[src/rtl/line_window_buffer.sv]
// 3x3 sliding-window generator for raster video, built from two row line buffers.
// Optional feature: define LWB_WIN_COUNT_EN to add the saturating win_count output.
module line_window_buffer #(
    parameter int DATA_W = 8,
    parameter int IMG_W  = 32,
    parameter int IMG_H  = 32
) (
    input  logic                clk,
    input  logic                rst_n,
    input  logic [DATA_W-1:0]   pixel_in,
    input  logic                pixel_valid,
    input  logic                frame_start,
    output logic [9*DATA_W-1:0] win_out,
    output logic                win_valid,
`ifdef LWB_WIN_COUNT_EN
    output logic [15:0]         win_count,
`endif
    output logic                frame_done
);

    localparam int COL_W = $clog2(IMG_W);
    localparam int ROW_W = $clog2(IMG_H);
    localparam logic [COL_W-1:0] COL_LAST = COL_W'(IMG_W - 1);
    localparam logic [ROW_W-1:0] ROW_LAST = ROW_W'(IMG_H - 1);
    localparam logic [COL_W-1:0] COL_TWO  = COL_W'(2);
    localparam logic [ROW_W-1:0] ROW_TWO  = ROW_W'(2);

    logic [COL_W-1:0]    col, col_p0, col_next;
    logic [ROW_W-1:0]    row, row_p0, row_next;
    logic                vld_p0, sof_p0, emit_p0, last_p0;
    logic [DATA_W-1:0]   lb1 [IMG_W];
    logic [DATA_W-1:0]   lb2 [IMG_W];
    logic [DATA_W-1:0]   lb1_rd, lb2_rd;
    logic [DATA_W-1:0]   taps [9];
    logic [DATA_W-1:0]   taps_next [9];
    logic [9*DATA_W-1:0] taps_flat;

    // Stage p0: position of the incoming pixel; an accepted frame_start forces (0,0).
    assign vld_p0  = pixel_valid;
    assign sof_p0  = pixel_valid & frame_start;
    assign col_p0  = sof_p0 ? '0 : col;
    assign row_p0  = sof_p0 ? '0 : row;
    assign lb1_rd  = lb1[col_p0];
    assign lb2_rd  = lb2[col_p0];
    assign emit_p0 = vld_p0 && (row_p0 >= ROW_TWO) && (col_p0 >= COL_TWO);
    assign last_p0 = vld_p0 && (row_p0 == ROW_LAST) && (col_p0 == COL_LAST);

    always_comb begin
        col_next = col_p0 + COL_W'(1);
        row_next = row_p0;
        if (col_p0 == COL_LAST) begin
            col_next = '0;
            row_next = (row_p0 == ROW_LAST) ? '0 : row_p0 + ROW_W'(1);
        end
    end

    always_comb begin
        taps_next[0] = taps[1];
        taps_next[1] = taps[2];
        taps_next[2] = lb2_rd;
        taps_next[3] = taps[4];
        taps_next[4] = taps[5];
        taps_next[5] = lb1_rd;
        taps_next[6] = taps[7];
        taps_next[7] = taps[8];
        taps_next[8] = pixel_in;
        taps_flat    = '0;
        for (int k = 0; k < 9; k++) begin
            taps_flat[k*DATA_W +: DATA_W] = taps_next[k];
        end
    end

    // Stage p1: registered window, valid and end-of-frame pulse.
    always_ff @(posedge clk or negedge rst_n) begin
        if (!rst_n) begin
            col        <= '0;
            row        <= '0;
            win_valid  <= 1'b0;
            frame_done <= 1'b0;
            win_out    <= '0;
            for (int k = 0; k < 9; k++) begin
                taps[k] <= '0;
            end
        end else begin
            win_valid  <= emit_p0;
            frame_done <= last_p0;
            if (vld_p0) begin
                col <= col_next;
                row <= row_next;
                for (int k = 0; k < 9; k++) begin
                    taps[k] <= taps_next[k];
                end
            end
            if (emit_p0) begin
                win_out <= taps_flat;
            end
        end
    end

    // Line buffers are never reset: rows 0 and 1 of every frame overwrite them
    // before any window at row 2 can read them.
    always_ff @(posedge clk) begin
        if (vld_p0) begin
            lb2[col_p0] <= lb1_rd;
            lb1[col_p0] <= pixel_in;
        end
    end

`ifdef LWB_WIN_COUNT_EN
    always_ff @(posedge clk or negedge rst_n) begin
        if (!rst_n) begin
            win_count <= '0;
        end else if (sof_p0) begin
            win_count <= '0;
        end else if (emit_p0 && (win_count != 16'hFFFF)) begin
            win_count <= win_count + 16'd1;
        end
    end
`endif

endmodule
[config.mk]
export PLATFORM = ihp-sg13g2
export DESIGN_NAME = line_window_buffer
export DESIGN_NICKNAME = d
export VERILOG_FILES = /design/src/rtl/line_window_buffer.sv
export SDC_FILE = /design/constraint.sdc
export NUM_CORES = 1
export LEC_CHECK = 0
export ABC_CLOCK_PERIOD_IN_PS = 1300
export BUFFER_PORTS_ARGS = -buffer_cell sg13g2_buf_1
export CAP_MARGIN = 20
export CORE_ASPECT_RATIO = 2
export CORE_UTILIZATION = 45
export DETAILED_ROUTE_END_ITERATION = 6
export GPL_TIMING_DRIVEN = 0
export PLACE_DENSITY_LB_ADDON = 0.05
export SYNTH_ARGS = -nofsm -noshare
export SYNTH_HDL_FRONTEND = slang
export SYNTH_SLANG_ARGS = --single-unit
[constraint.sdc]
create_clock -name clk -period 1.3 [get_ports clk]
set_input_delay 0.13 -clock clk [delete_from_list [all_inputs] [get_ports clk]]
set_output_delay 0.13 -clock clk [all_outputs]
set_load 0.01 [all_outputs]
# After elaboration in Yosys (flattened, before gate mapping)
# Memories as Yosys holds them, arrays and structs flattened.
# Cells that the tools add are included.
[word_totals] wordCells=31 output_inout_bits=74 mem_bits_rw=512 reg_bits=132 mem_count=2 in_bits=12
[memory_table] name="lb1" depth=32 width=8 read_ports=1 rd_clocked_by_memory_dff=0 wr=1 line="31" text="logic [DATA_W-1:0] lb1 [IMG_W];"
[memory_table] name="lb2" depth=32 width=8 read_ports=1 rd_clocked_by_memory_dff=0 wr=1 line="32" text="logic [DATA_W-1:0] lb2 [IMG_W];"
[op_classes] order_cmp=2 muxes=7 n_bitwise=1 n_addsub=2 n_reduce_logical=4 eq_ne=2
[op_table] operator="$mux 5" n=5
[op_table] operator="$add 5x1->5 const B" n=2
[op_table] operator="$eq 5x5->1 const B" n=2
[op_table] operator="$ge 5x2->1 const B" n=2
[op_table] operator="$logic_and 1x1->1" n=4
[op_table] operator="$mux 1" n=2
[op_table] operator="$and 1x1->1" n=1

# Logic depth before layout (Yosys ltp)
# Gate-level depths: netlist of the first run.
[depth] word_depth=5 ltp_mapped=13 ltp_nobuf=6

# Worst setup path after synthesis of the first run
# No wires, ideal clock.
[synth_path] path_type="register to register" start="register col[1]" end="memory lb1[23][0]" path_stages_with_launch=12 synth_period_minus_slack_ps=1377 n_path_buf=7 slack_ps=-77 arrival_ps=1255 t_required_ps=1178 setup_time_ps=122 cell_sequence="dfrbpq_1 > buf_8 > buf_16 > buf_8 > and2_1 > buf_2 > nor2b_1 > buf_4 > and4_1 > buf_4 > buf_8 > mux2_1"
[synth_via] elab_chain_len=1
[synth_rtl] item="from (decl)" line="28" text="logic [COL_W-1:0] col, col_p0, col_next;"
[synth_rtl] item="from (signal assigned)" line="88" text="col <= col_next;"
[synth_rtl] item="$mux 5" line="41" text="assign col_p0 = sof_p0 ? '0 : col;"
[synth_rtl] item="to (decl)" line="31"
# Every way passes these cells.

# Final worst setup path of the first run
[layout_path] start="register col[1]" end="register win_out[21]"
[layout_via] elab_chain_len=3 elab_cells_between_ends=4 cone_classes="order compare: 1; mux: 1; reduce/logical: 1; memory: 1"
[layout_rtl] item="$mux 5 *" line="41"
[layout_rtl] item="parallel branches: the longest is 2 deep, another holds $mem_v2 32x8"
[layout_rtl] item="to (signal assigned)" line="95" text="win_out <= taps_flat;"
[layout_rtl] item="to (decl)" line="13" text="output logic [9*DATA_W-1:0] win_out,"
# Every way passes the cells marked *.
# A chain may end at the register's enable or synchronous reset.

==> metrics list, run 1 <==
- Well Taps: 0
- The tightest min-delay check is of the in2reg type.
- Min setup slack post-route: -0.817 ns
- The initial antenna violation count was 1.
- Of the total power, the share spent switching nets is 0.242.
* Number of levels the H-tree was split into: 4
* Max-fanout violation count: 1
* Yosys top cell by area: dfrbpq_1
* HPWL after detailed placement: 163000 µm
* Worst slew margin relative to its limit: 0.800
- The number of global-route vias before repair was 25.4k.
* Average vias per placed instance: approximately 7
- Summed over all nets, the switching power comes to 18.3 mW.
* Initial cell density of the core: 0.455
* Count of synthesis-stage warnings from yosys: 1
- Final layout net count: ~3.8k
* Final Hold Fails: 0
* Area of the core: between 100000 and 150000 µm²
* Gp weighted congestion: 0.632
- The finished layout holds 3813 standard cells, fillers aside.
* Final wirelength: between 200000 and 250000 µm
* Clock group share of total power: 0.252
* Clock tree root driver cell: buf_16
* Max-cap violations: 0
* Post-Syn Instances: between 2k and 3k
* Category of the worst setup path launch point: flop
- Endpoint required time on the critical path: 1.54 ns
* Total number of placement rows: 131
* CTS tree: built
- Maximum clock path buffer count: 3
- Setup Skew: 0.0268 ns
- First-iteration detailed-routing DRC count: about 3.0k
- Fmax: 472 MHz
- Arrival time of data at the critical path endpoint: 2.36 ns
- At the later pin of the worst-skew pair, clock insertion delay measures 0.36 ns.
* Total congestion overflow after global routing: 0
* Crit path kind: reg2reg
- Measured along the x axis, the die boundary spans 285 µm.
- The checks that failed: fanout limit, setup timing.
- The share of total power dissipated in combinational logic is 0.274.
- For this design the top-level I/O count stands at 86.
* Post-synth top area share: 0.561
- First-pass iteration count of the detailed router: 5
* TNS Setup: -305.15 ns
- Total design power: around 76 mW
- Synthesis instantiated 32 different standard cells from the library.
- Dpl cells: around 3.5k
* Number of port buffers: between 70 and 80
- Global-route wire length before repair: 264000 µm
* Fin util: 0.617
* Post-DR wirelength/cell: 52.9 µm
- Of the available clock period, the critical path in the final layout requires 1.63.
- Vertical die dimension: 535 µm
- TritonCTS created 98 clock buffers.
- Entering global routing, the biggest net connects 17 pins.
* Internal power: 57.5 mW
- The share of total power dissipated in sequential elements is 0.474.
* Layout cell share with drive strength beyond 1: 0.215
- Yosys attributes the largest share of cell area to dfrbpq_1 (56%), mux2_1 (16%), nand3_1 (6.0%).
- Of all nets on the critical path, the largest fanout is 8.
* Post-layout min period: approximately 2.1 ns
- IR analysis of the VDD net gives a maximum drop of slightly below 20 mV.
* Antenna-violating nets left: 0
- The clock net in this run drives a total of 644 sinks.
- The flow ran to the end, but the final reports show violations.
* Count of endpoints failing setup in the final report: 619
- Standby leakage power: between 3000 and 4000 nW
- Post-route DRC violation count: 0
- Clock-pin slew was measured on the worst setup and hold paths at 0.03 ns.
- For the pin with the worst max-slew slack, the measured transition is about 0.5 ns.
- Unrepaired setup endpoints after global routing: yes
* Crit path capture type: flop
- Total via count in the routed design: approximately 27k
* Area delta synth->final: 35.7%
- In the global route stage, overall resource usage came out at 0.170.
- For this run, the register share of the synthesized area comes to 0.561.
* Total die area: between 150000 and 200000 µm²
- Number of synthesized register bits: 644
- Power density relative to cell area: roughly 1000 nW/µm²
- Per-instance average area after synthesis: 20.9 µm²
- The max-slew violation count was 0.
- In this run the cell area of the synthesized design comes to 56200 µm².
==> registers in the layout (all words and copies together), names as in the netlist <==
name,cells
row,5
taps,48
col,5
win_valid,1
win_out,72
frame_done,1
lb1,256
lb2,256
==> stage by stage <==
step	area (µm²)	worst slack (ns)	hold WS, ns
floorplan	60100	-0.0359	0.227
global placement	60600	-2.49	0.272
detailed placement	62600	-2.34	0.277
CTS	74400	-0.704	0.0212
global route	76300	-0.828	0.0190
finish	76300	-0.817	0.0982
==> logic make-up (layout without fill, tap and decap cells) <==
| group | count (synthesis) | count (layout) | share of synthesized area |
|---|---|---|---|
| buffers and inverters | 325 | 937 | 0.0864 |
| and+or+nand+nor | 738 | 738 | 0.112 |
| DFF | 644 | 644 | 0.561 |
| other | 1 | 516 | 0.000129 |
| AOI/OAI and AO/OA | 481 | 481 | 0.0804 |
| xor gates and xnor gates | 1 | 1 | 0.000258 |
| muxes | 496 | 496 | 0.160 |
==> power by group through the flow <==
stage	clock network, mW	registers [mW]	logic [mW]
2_1_floorplan	0	35.6	7.33
3_3_place_gp	0	36.1	12.4
3_5_place_dp	0	36.2	13.6
4_1_cts	19.0	36.0	19.5
5_1_grt	19.7	36.3	21.6
6_report	19.1	36.0	20.8
==> layer usage <==
| layer | global-route usage | wire [µm] |
|---|---|---|
| Metal2 | 0.426 | 96700 |
| Metal3 | 0.188 | 63100 |
| Metal4 | 0.0977 | 41500 |
| Metal5 | 0 | 380 |
==> layout make-up <==
type	count	area [µm²]
Multi-Input combinational cell	1716	20700
Antenna cell	4	21.8
Clock buffer	113	5130
Tie cell	512	3720
Fill cell	5873	47300
Clock inverter	1	10.9
Inverter	12	78.0
Buffer	310	6610
Timing Repair Buffer	501	8510
Sequential cell	644	31600
==> worst paths after layout <==
check                            startpoint          end  slack, ns  depth (start not counted)
worst max-delay path                 col[1]  win_out[21]      -0.82                         13
worst min-delay path            pixel_in[5]    lb1[7][5]        0.1                          2
worst max register to register       col[1]  win_out[21]      -0.82                         13
worst min register to register   lb2[11][3]   lb2[11][3]       0.28                          2
max in group asynchronous             rst_n     taps[52]       0.06                          5
min in group asynchronous             rst_n       col[1]       0.52                          2
==> synth_stat cells (all sizes together) <==
library cell / n
dfrbpq: 644
mux2: 496
nand3: 369
buf: 313
o21ai: 232
nor2: 179
a21oi: 176
nand2: 122
a22oi: 64
and2: 21
inv: 12
and4: 9
nand4: 9
nor3: 9
a221oi: 6
nand2b: 5
nor2b: 5
a21o: 3
nor4: 3
and3: 2
or2: 2
or4: 2
nand3b: 1
tiehi: 1
xnor2: 1
==> repair_timing <==
| item | in CTS | in global routing |
|---|---|---|
| setup buffers | 115 | 42 |
| hold buffers | 0 | 1 |
| pin swaps | 103 | 70 |
| setup endpoints to repair | 617 | 619 |
| endpoints found under the hold margin | 0 | 1 |
| gates resized for setup | 657 | 160 |
==> worst max-delay path, cell delays in order, from the launching register on <==
cell and delay (ns):
dfrbpq_2 0.19, buf_8 0.09, nor2_2 0.05, buf_8 0.09, buf_2 0.12, buf_2 0.15, buf_2 0.12, buf_4 0.13
o21ai_1 0.11, nand3_1 0.18, a22oi_1 0.32, nand4_1 0.21, buf_4 0.14, mux2_1 0.11
==> placed cells by master (no fill, tap or decap), types with 124 or more instances in the layout <==
cell type  count
a21oi_2      124
buf_1        299
buf_16       266
buf_8        159
dfrbpq_1     639
mux2_1       465
nand3_1      369
nor2_1       175
o21ai_1      232
tiehi        512
Power figures use the tool's default switching activity.
==> run 2: changes to the inputs <==
Settings changed: PLACE_DENSITY from default to 0.65, PLACE_DENSITY_LB_ADDON 0.05 to default, SETUP_SLACK_MARGIN from default to 0.1.
==> run 2 against run 1 <==
Against the previous run:
- the run still ends with fanout limit, setup timing unresolved
- first-iteration DRC count is 20% higher
- sequential cell count unchanged
- total power down 0.82%
- maximum frequency barely moved
- cell area is 0.88% higher
- highest routed layer unchanged
==> metrics list, run 2 (synthesis gave the netlist of run 1 again) <==
- The initial antenna violation count is 2.
- The die covers 152000 µm².
- The number of max-fanout violations in the final report came to 1.
- For this block, the initial DRC count from the detailed router was approximately 3.6k.
- In this run the standard cell core region covers 124000 µm².
- Setup violations remaining at the end of the flow were counted as 610.
* Dpl cells: 3538
* Path category of the worst min-delay check: in2reg
* Post-DR wirelength/cell: 52.7 µm
- Data on the critical path is required at its endpoint by 1.53 ns.
* Cell with the biggest individual delay on the critical path: buf_1
- For this configuration, the core starts out at a cell density of 0.455.
- Placement Setup Slack: -2.25 ns
- Entering global routing, the biggest net connects 17 pins.
- 0 antenna diodes ended up in the layout.
- Setup repair after global routing could not meet its margin everywhere.
- Global routing finished with a remaining overflow of 0.
* Worst-case hold slack: 0.117 ns
- Most common cell after layout, fill and taps aside: dfrbpq_1
- In the final layout, the share of cells above drive strength 1 is 0.207.
* Total design power: 75.3 mW
- Static timing analysis puts the maximum clock frequency at ~470 MHz.
* Slowest stage delay, CP: around 0.30 ns
- In the final layout, the registers with the most flip-flops are lb1: 256 flops, lb2: 256 flops, win_out: 72 flops.
- Clock-pin slew of the registers on the worst-case setup and hold paths: 0.03 ns
- For this run, global-route usage on Metal2 was measured as 0.406.
- Well Taps: 0
* Number of global-route vias before repair: 25.1k
* Worst voltage drop across the vdd grid: 25.8 mV
- The checks that failed: fanout limit, setup timing.
- The root buffer cell chosen for the clock tree is buf_16.
- The top cell types in the final layout, fill and taps aside, are dfrbpq_1 (639), tiehi (512), mux2_1 (469).
- Before antenna repair, the detailed router went through 5 iterations.
- The critical path is of the in2reg type.
- The most numerous cell type found on the critical path is buf_16.
- During I/O placement, the number of pins put on the boundary was 86.
* Antenna-violating nets left: 0
- The finished layout holds around 3.8k standard cells, fillers aside.
- Fin crit share: 1.63
- Across the run, the number of max-cap violations was 0.
- Metal3 global-route usage: 0.175
- Most used routing layer in global routing: Metal2
* Worst slew margin relative to its limit: 0.795
- For this run, the total global-route usage over all layers was measured as 0.164.
* Critical path cell sequence: buf_8, and2_1, buf_4, buf_16, buf_16, buf_16, buf_1, buf_16, buf_1, o21ai_1, nand3_1, a22oi_1, nand4_1, buf_4, mux2_1
* Vertical die dimension: 535 µm
- Compared with the post-synthesis result, the final layout area differs by 36.8%.
* Gp weighted congestion: between 0.6 and 0.7
- The first global-routing pass estimated 257000 µm of wire.
- Final layout net count: 3818
* Number of port buffers: 75
- Result of the run: complete, but fails checks
* Category of the worst setup path launch point: input port
- Of all nets on the critical path, the largest fanout is 8.
- Number of levels the H-tree was split into: 4
* Sinks on Clock Net: 644
- Number of buffers created by CTS: between 90 and 100
- Later-pin clock latency in the skew report: 0.36 ns
* Setup Skew: approximately 0.015 ns
- Dividing total power by cell area gives a power density of ~980 nW/µm².
* Post-layout min period: ~2.1 ns
- In this run the deepest clock path goes through 3 buffers.
* Crit path capture type: flop
* Total via count in the routed design: 27.9k
- Final wirelength: 201000 µm
- Using the TritonRoute via totals, the vias-per-cell ratio works out to 7.31.
- Final Hold Fails: 0
- Post-route DRC violation count: 0
- In this run the core area contains 131 standard-cell rows.
- Min setup slack post-route: -0.815 ns
* Global-route Metal4 utilization: 0.107
- TritonCTS built the clock tree.
- In this run the static leakage power is 3730 nW.
* Die Width: about 280 µm
* HPWL after detailed placement: 159000 µm
- Final slew viol count: 0
* Worst slew pin tran: 0.514 ns
- Arrival time of data at the critical path endpoint: 2.34 ns
run 2: changes by cell type in the layout (fill, tap and decap cells not counted), sizes merged:
cell	delta
antennanp	-4
buf	+11
run 2: path summary, 6_finish.rpt:
kind	cells past startpoint	end	from	slack, ns
hold / removal	5	col[4]	pixel_valid	0.12
setup / recovery	15	win_out[21]	frame_start	-0.82
min in group asynchronous	3	win_out[7]	rst_n	0.46
hold reg to reg	2	win_out[46]	win_out[46]	0.28
max in group asynchronous	5	win_out[61]	rst_n	0.31
setup reg to reg	15	win_out[18]	col[0]	-0.80
run 2: repair_timing:
item	4_1_cts	5_1_grt
hold buffers	1	0
endpoints found under the setup margin	612	612
gates resized for setup	525	393
pin swaps	86	117
setup buffers	47	120
hold endpoints to repair	1	0
run 2: final cells by class:
cell class | instances | area, µm²
Buffer | 313 | 6990
Sequential cell | 644 | 31600
Inverter | 12 | 67.1
Clock buffer | 113 | 5130
Timing Repair Buffer | 509 | 8910
Multi-Input combinational cell | 1716 | 20600
Fill cell | 5589 | 46600
Clock inverter | 1 | 10.9
Tie cell | 512 | 3720
run 2: power by group:
group | switching [mW] | internal [mW]
registers | 2.29 | 34.0
clock network | 6.43 | 12.6
logic | 9.54 | 10.4
total | 18.3 | 57.0
run 2: critical path, delay by kind of cell:
kind,cells,cell delay [ns]
buffers and inverters,9,1.23
AO/OA/AOI/OAI,2,0.44
AND/OR/NAND/NOR,3,0.41
multiplexers,1,0.12
run 2: per-layer routing:
metal	part of all wire	routed length [µm]	vias to the layer above
Metal4	0.24	47400	178
Metal2	0.46	92700	13500
Metal3	0.30	60000	2521
Metal5	0.0052	1040	-
Metal1	-	-	11800
run 2: metrics by stage:
step	area, µm²	utilization	setup TNS (ns)
final	77000	0.623	-276.17
after global routing	77000	0.623	-307.18
after CTS	72100	0.583	-284.71
after detailed placement	62500	0.506	-766.23
after global placement	60600	0.490	-522.84
after floorplan	60100	-	-6.74
==> run 3: changes to the inputs <==
Settings changed: CORE_UTILIZATION 45 to 30, PLACE_DENSITY 0.65 to default.
==> run 3 against run 2 <==
Against the previous run:
- the run still ends with fanout limit, setup timing unresolved
- worst hold slack gained 0.00066 ns
- utilization shrank 18 points
- sequential cell count is the same
- via count grew 4.9%
- critical endpoint is now win_out[23]
==> metrics list, run 3 (synthesis gave the netlist of run 1 again) <==
- Layout cell share with drive strength beyond 1: 0.240
* First-pass iteration count of the detailed router: 6
- For this run the aggregate overflow at the end of global routing stands at 0.
* Clock tree root driver cell: buf_16
* Gp weighted congestion: between 0.5 and 0.6
- Antenna-violating nets left: 0
* Final slew viol count: 0
* Number of port buffers: 75
* Worst Hold Endpoint: lb1[26][7]
- Post-route cell area: around 80000 µm²
- Standby leakage power: 7470 nW
* Failing checks: fanout limit, setup timing
* Critical path cell sequence: buf_8, nand2_1, buf_4, buf_8, buf_2, buf_4, buf_1, buf_2, buf_1, nand3_1, nand3_1, a22oi_1, nand4_1, buf_4, mux2_1
- Well Taps: 0
- Combined global-route utilization of all metal layers: 0.121
* Sinks on Clock Net: roughly 640
* Count of endpoints failing setup in the final report: 611
* Fmax: 456 MHz
* Dpl cells: between 3k and 4k
- Area delta synth->final: 45.5%
- Dividing the detail-routed wire length by the instance count gives 55.4 µm.
* Placement Setup Slack: -2.53 ns
- Path category of the worst min-delay check: in2reg
- For this configuration, the core starts out at a cell density of 0.302.
- Min setup slack post-route: -0.894 ns
- TritonCTS built the clock tree.
- The critical path is of the in2reg type.
- For this block, the initial DRC count from the detailed router was ~4.3k.
- Global-route wire length before repair: 275000 µm
* Biggest regs: lb1: 256 flops, lb2: 256 flops, win_out: 72 flops
- Post-route DRC violation count: 0
- Across the run, the number of max-cap violations was 0.
* Endpoint required time on the critical path: 1.53 ns
* Post-layout min period: 2.19 ns
- Across all hold checks on the routed design, the worst slack comes to 0.117 ns.
* Worst voltage drop across the vdd grid: 13.3 mV
- Measured along the y axis, the die boundary spans 647 µm.
* Startpoint of the worst hold path: pixel_in[7]
- Antenna violations before repair: 2
* Capture instance of the worst register-to-register path: win_out[23]
- In the layout the commonest cells are dfrbpq_1 (640), tiehi (512), mux2_1 (460).
- Area of the core: ~190000 µm²
* Worst slew pin tran: 0.485 ns
- Total die area: 221000 µm²
- Final non-filler cell total: ~4.0k
- Between clock sinks in the finished design, the worst skew comes to 0.0184 ns.
* Worst setup startpoint: frame_start
* Power density relative to cell area: 965 nW/µm²
- STA classifies the critical path endpoint as a flop.
* Category of the worst setup path launch point: input port
- HPWL after detailed placement: 163000 µm
* Later-pin clock latency in the skew report: 0.36 ns
- Register-to-register setup slack: -0.85 ns
- The final layout contains routed wiring with a total length of roughly 220000 µm.
- Startpoint of the most critical register-to-register path: col[1]
- Hold-critical path depth: 3
* Number of levels the H-tree was split into: 4
- For this design the top-level I/O count stands at 86.
* Unrepaired setup endpoints after global routing: yes
- Number of global-route vias before repair: 26.1k
* Fin crit share: 1.69
- Average vias per placed instance: between 7 and 8
* Most common cell after layout, fill and taps aside: dfrbpq_1
- After clock tree synthesis, the clock-pin slew on the worst setup and hold paths is 0.03 ns.
* Maximum clock path buffer count: 3
* Slowest stage delay, CP: approximately 0.33 ns
- The largest individual stage delay along the critical path comes from the cell a22oi_1.
* Final layout net count: 3959
- Arrival time of data at the critical path endpoint: 2.43 ns
- Number of buffers created by CTS: a little under 100
* Result of the run: complete, but fails checks
* Max-fanout violation count: 1
- Detailed routing inserted a total of around 30k vias.
* Maximum number of pins on one net before global-route repair: 17
- Most frequent CP cell: buf_4
- Die Width: around 340 µm
* Placed instance area: 62500 µm²
- The initialized floorplan defines 161 standard-cell rows.
* Path depth of the worst reg2reg path: 14
- Measured against its own limit, the worst slew margin works out to 0.807.
- Top fanout value on the critical path: 8
- The number of endpoints with negative hold slack in the final report was 0.
## run 3: metrics by stage
step / total power, mW / util / TNS, ns
4_1_cts: 75.9 / 0.424 / -263.17
6_report: 79.0 / 0.440 / -313.19
3_5_place_dp: 49.7 / 0.336 / -775.68
3_3_place_gp: 48.4 / 0.326 / -556.82
5_1_grt: 80.3 / 0.440 / -337.52
2_1_floorplan: 42.9 / - / -6.74
## run 3: routing by layer
layer / vias up / wire (µm) / GRT usage / share of wire
Metal5: - / 1710 / 0.0000619 / 0.0078
Metal1: 12100 / - / - / -
Metal3: 2938 / 60700 / 0.119 / 0.28
Metal2: 14000 / 97100 / 0.294 / 0.44
Metal4: 339 / 59800 / 0.0996 / 0.27
## run 3: critical path: cells and delay by family
kind                   cells  cell delay, ns
buffers and inverters      9            1.28
AND/OR/NAND/NOR            4            0.56
AO/OA/AOI/OAI              1            0.33
multiplexers               1            0.12
## run 3: final cells by class
type / count / area [µm²]
diodes: 1 / 5.44
inverters: 12 / 68.9
multi-input cells: 1716 / 21000
clock inverters: 1 / 10.9
fillers: 10100 / 104000
clock buffers: 113 / 5130
flip-flops and latches: 644 / 31600
plain buffers: 313 / 7710
repair buffers: 650 / 12700
tie cells: 512 / 3720
## run 3: power breakdown
part | switching [mW] | total [mW] | internal (mW)
logic | 10.9 | 23.4 | 12.5
registers | 2.41 | 36.4 | 34.0
clock network | 6.56 | 19.2 | 12.6
total | 19.9 | 79.0 | 59.1
## run 3: how the worst max path moves through the flow
stage / end / slack [ns] / cells after the start
3_3_place_gp: win_out[65] / -2.24 / 1
6_report: win_out[23] / -0.89 / 15
4_1_cts: taps[52] / -0.68 / 15
3_5_place_dp: taps[50] / -2.53 / 14
2_1_floorplan: taps[26] / -0.04 / 11
5_1_grt: lb2[5][2] / -0.82 / 19
## run 3: timing repair
action                     4_1_cts  5_1_grt
setup buffers                  206      101
gates resized for setup        992      208
pin swaps                      172      141
hold buffers                     1        0
hold endpoints to repair         1        0
setup endpoints to repair      612      618
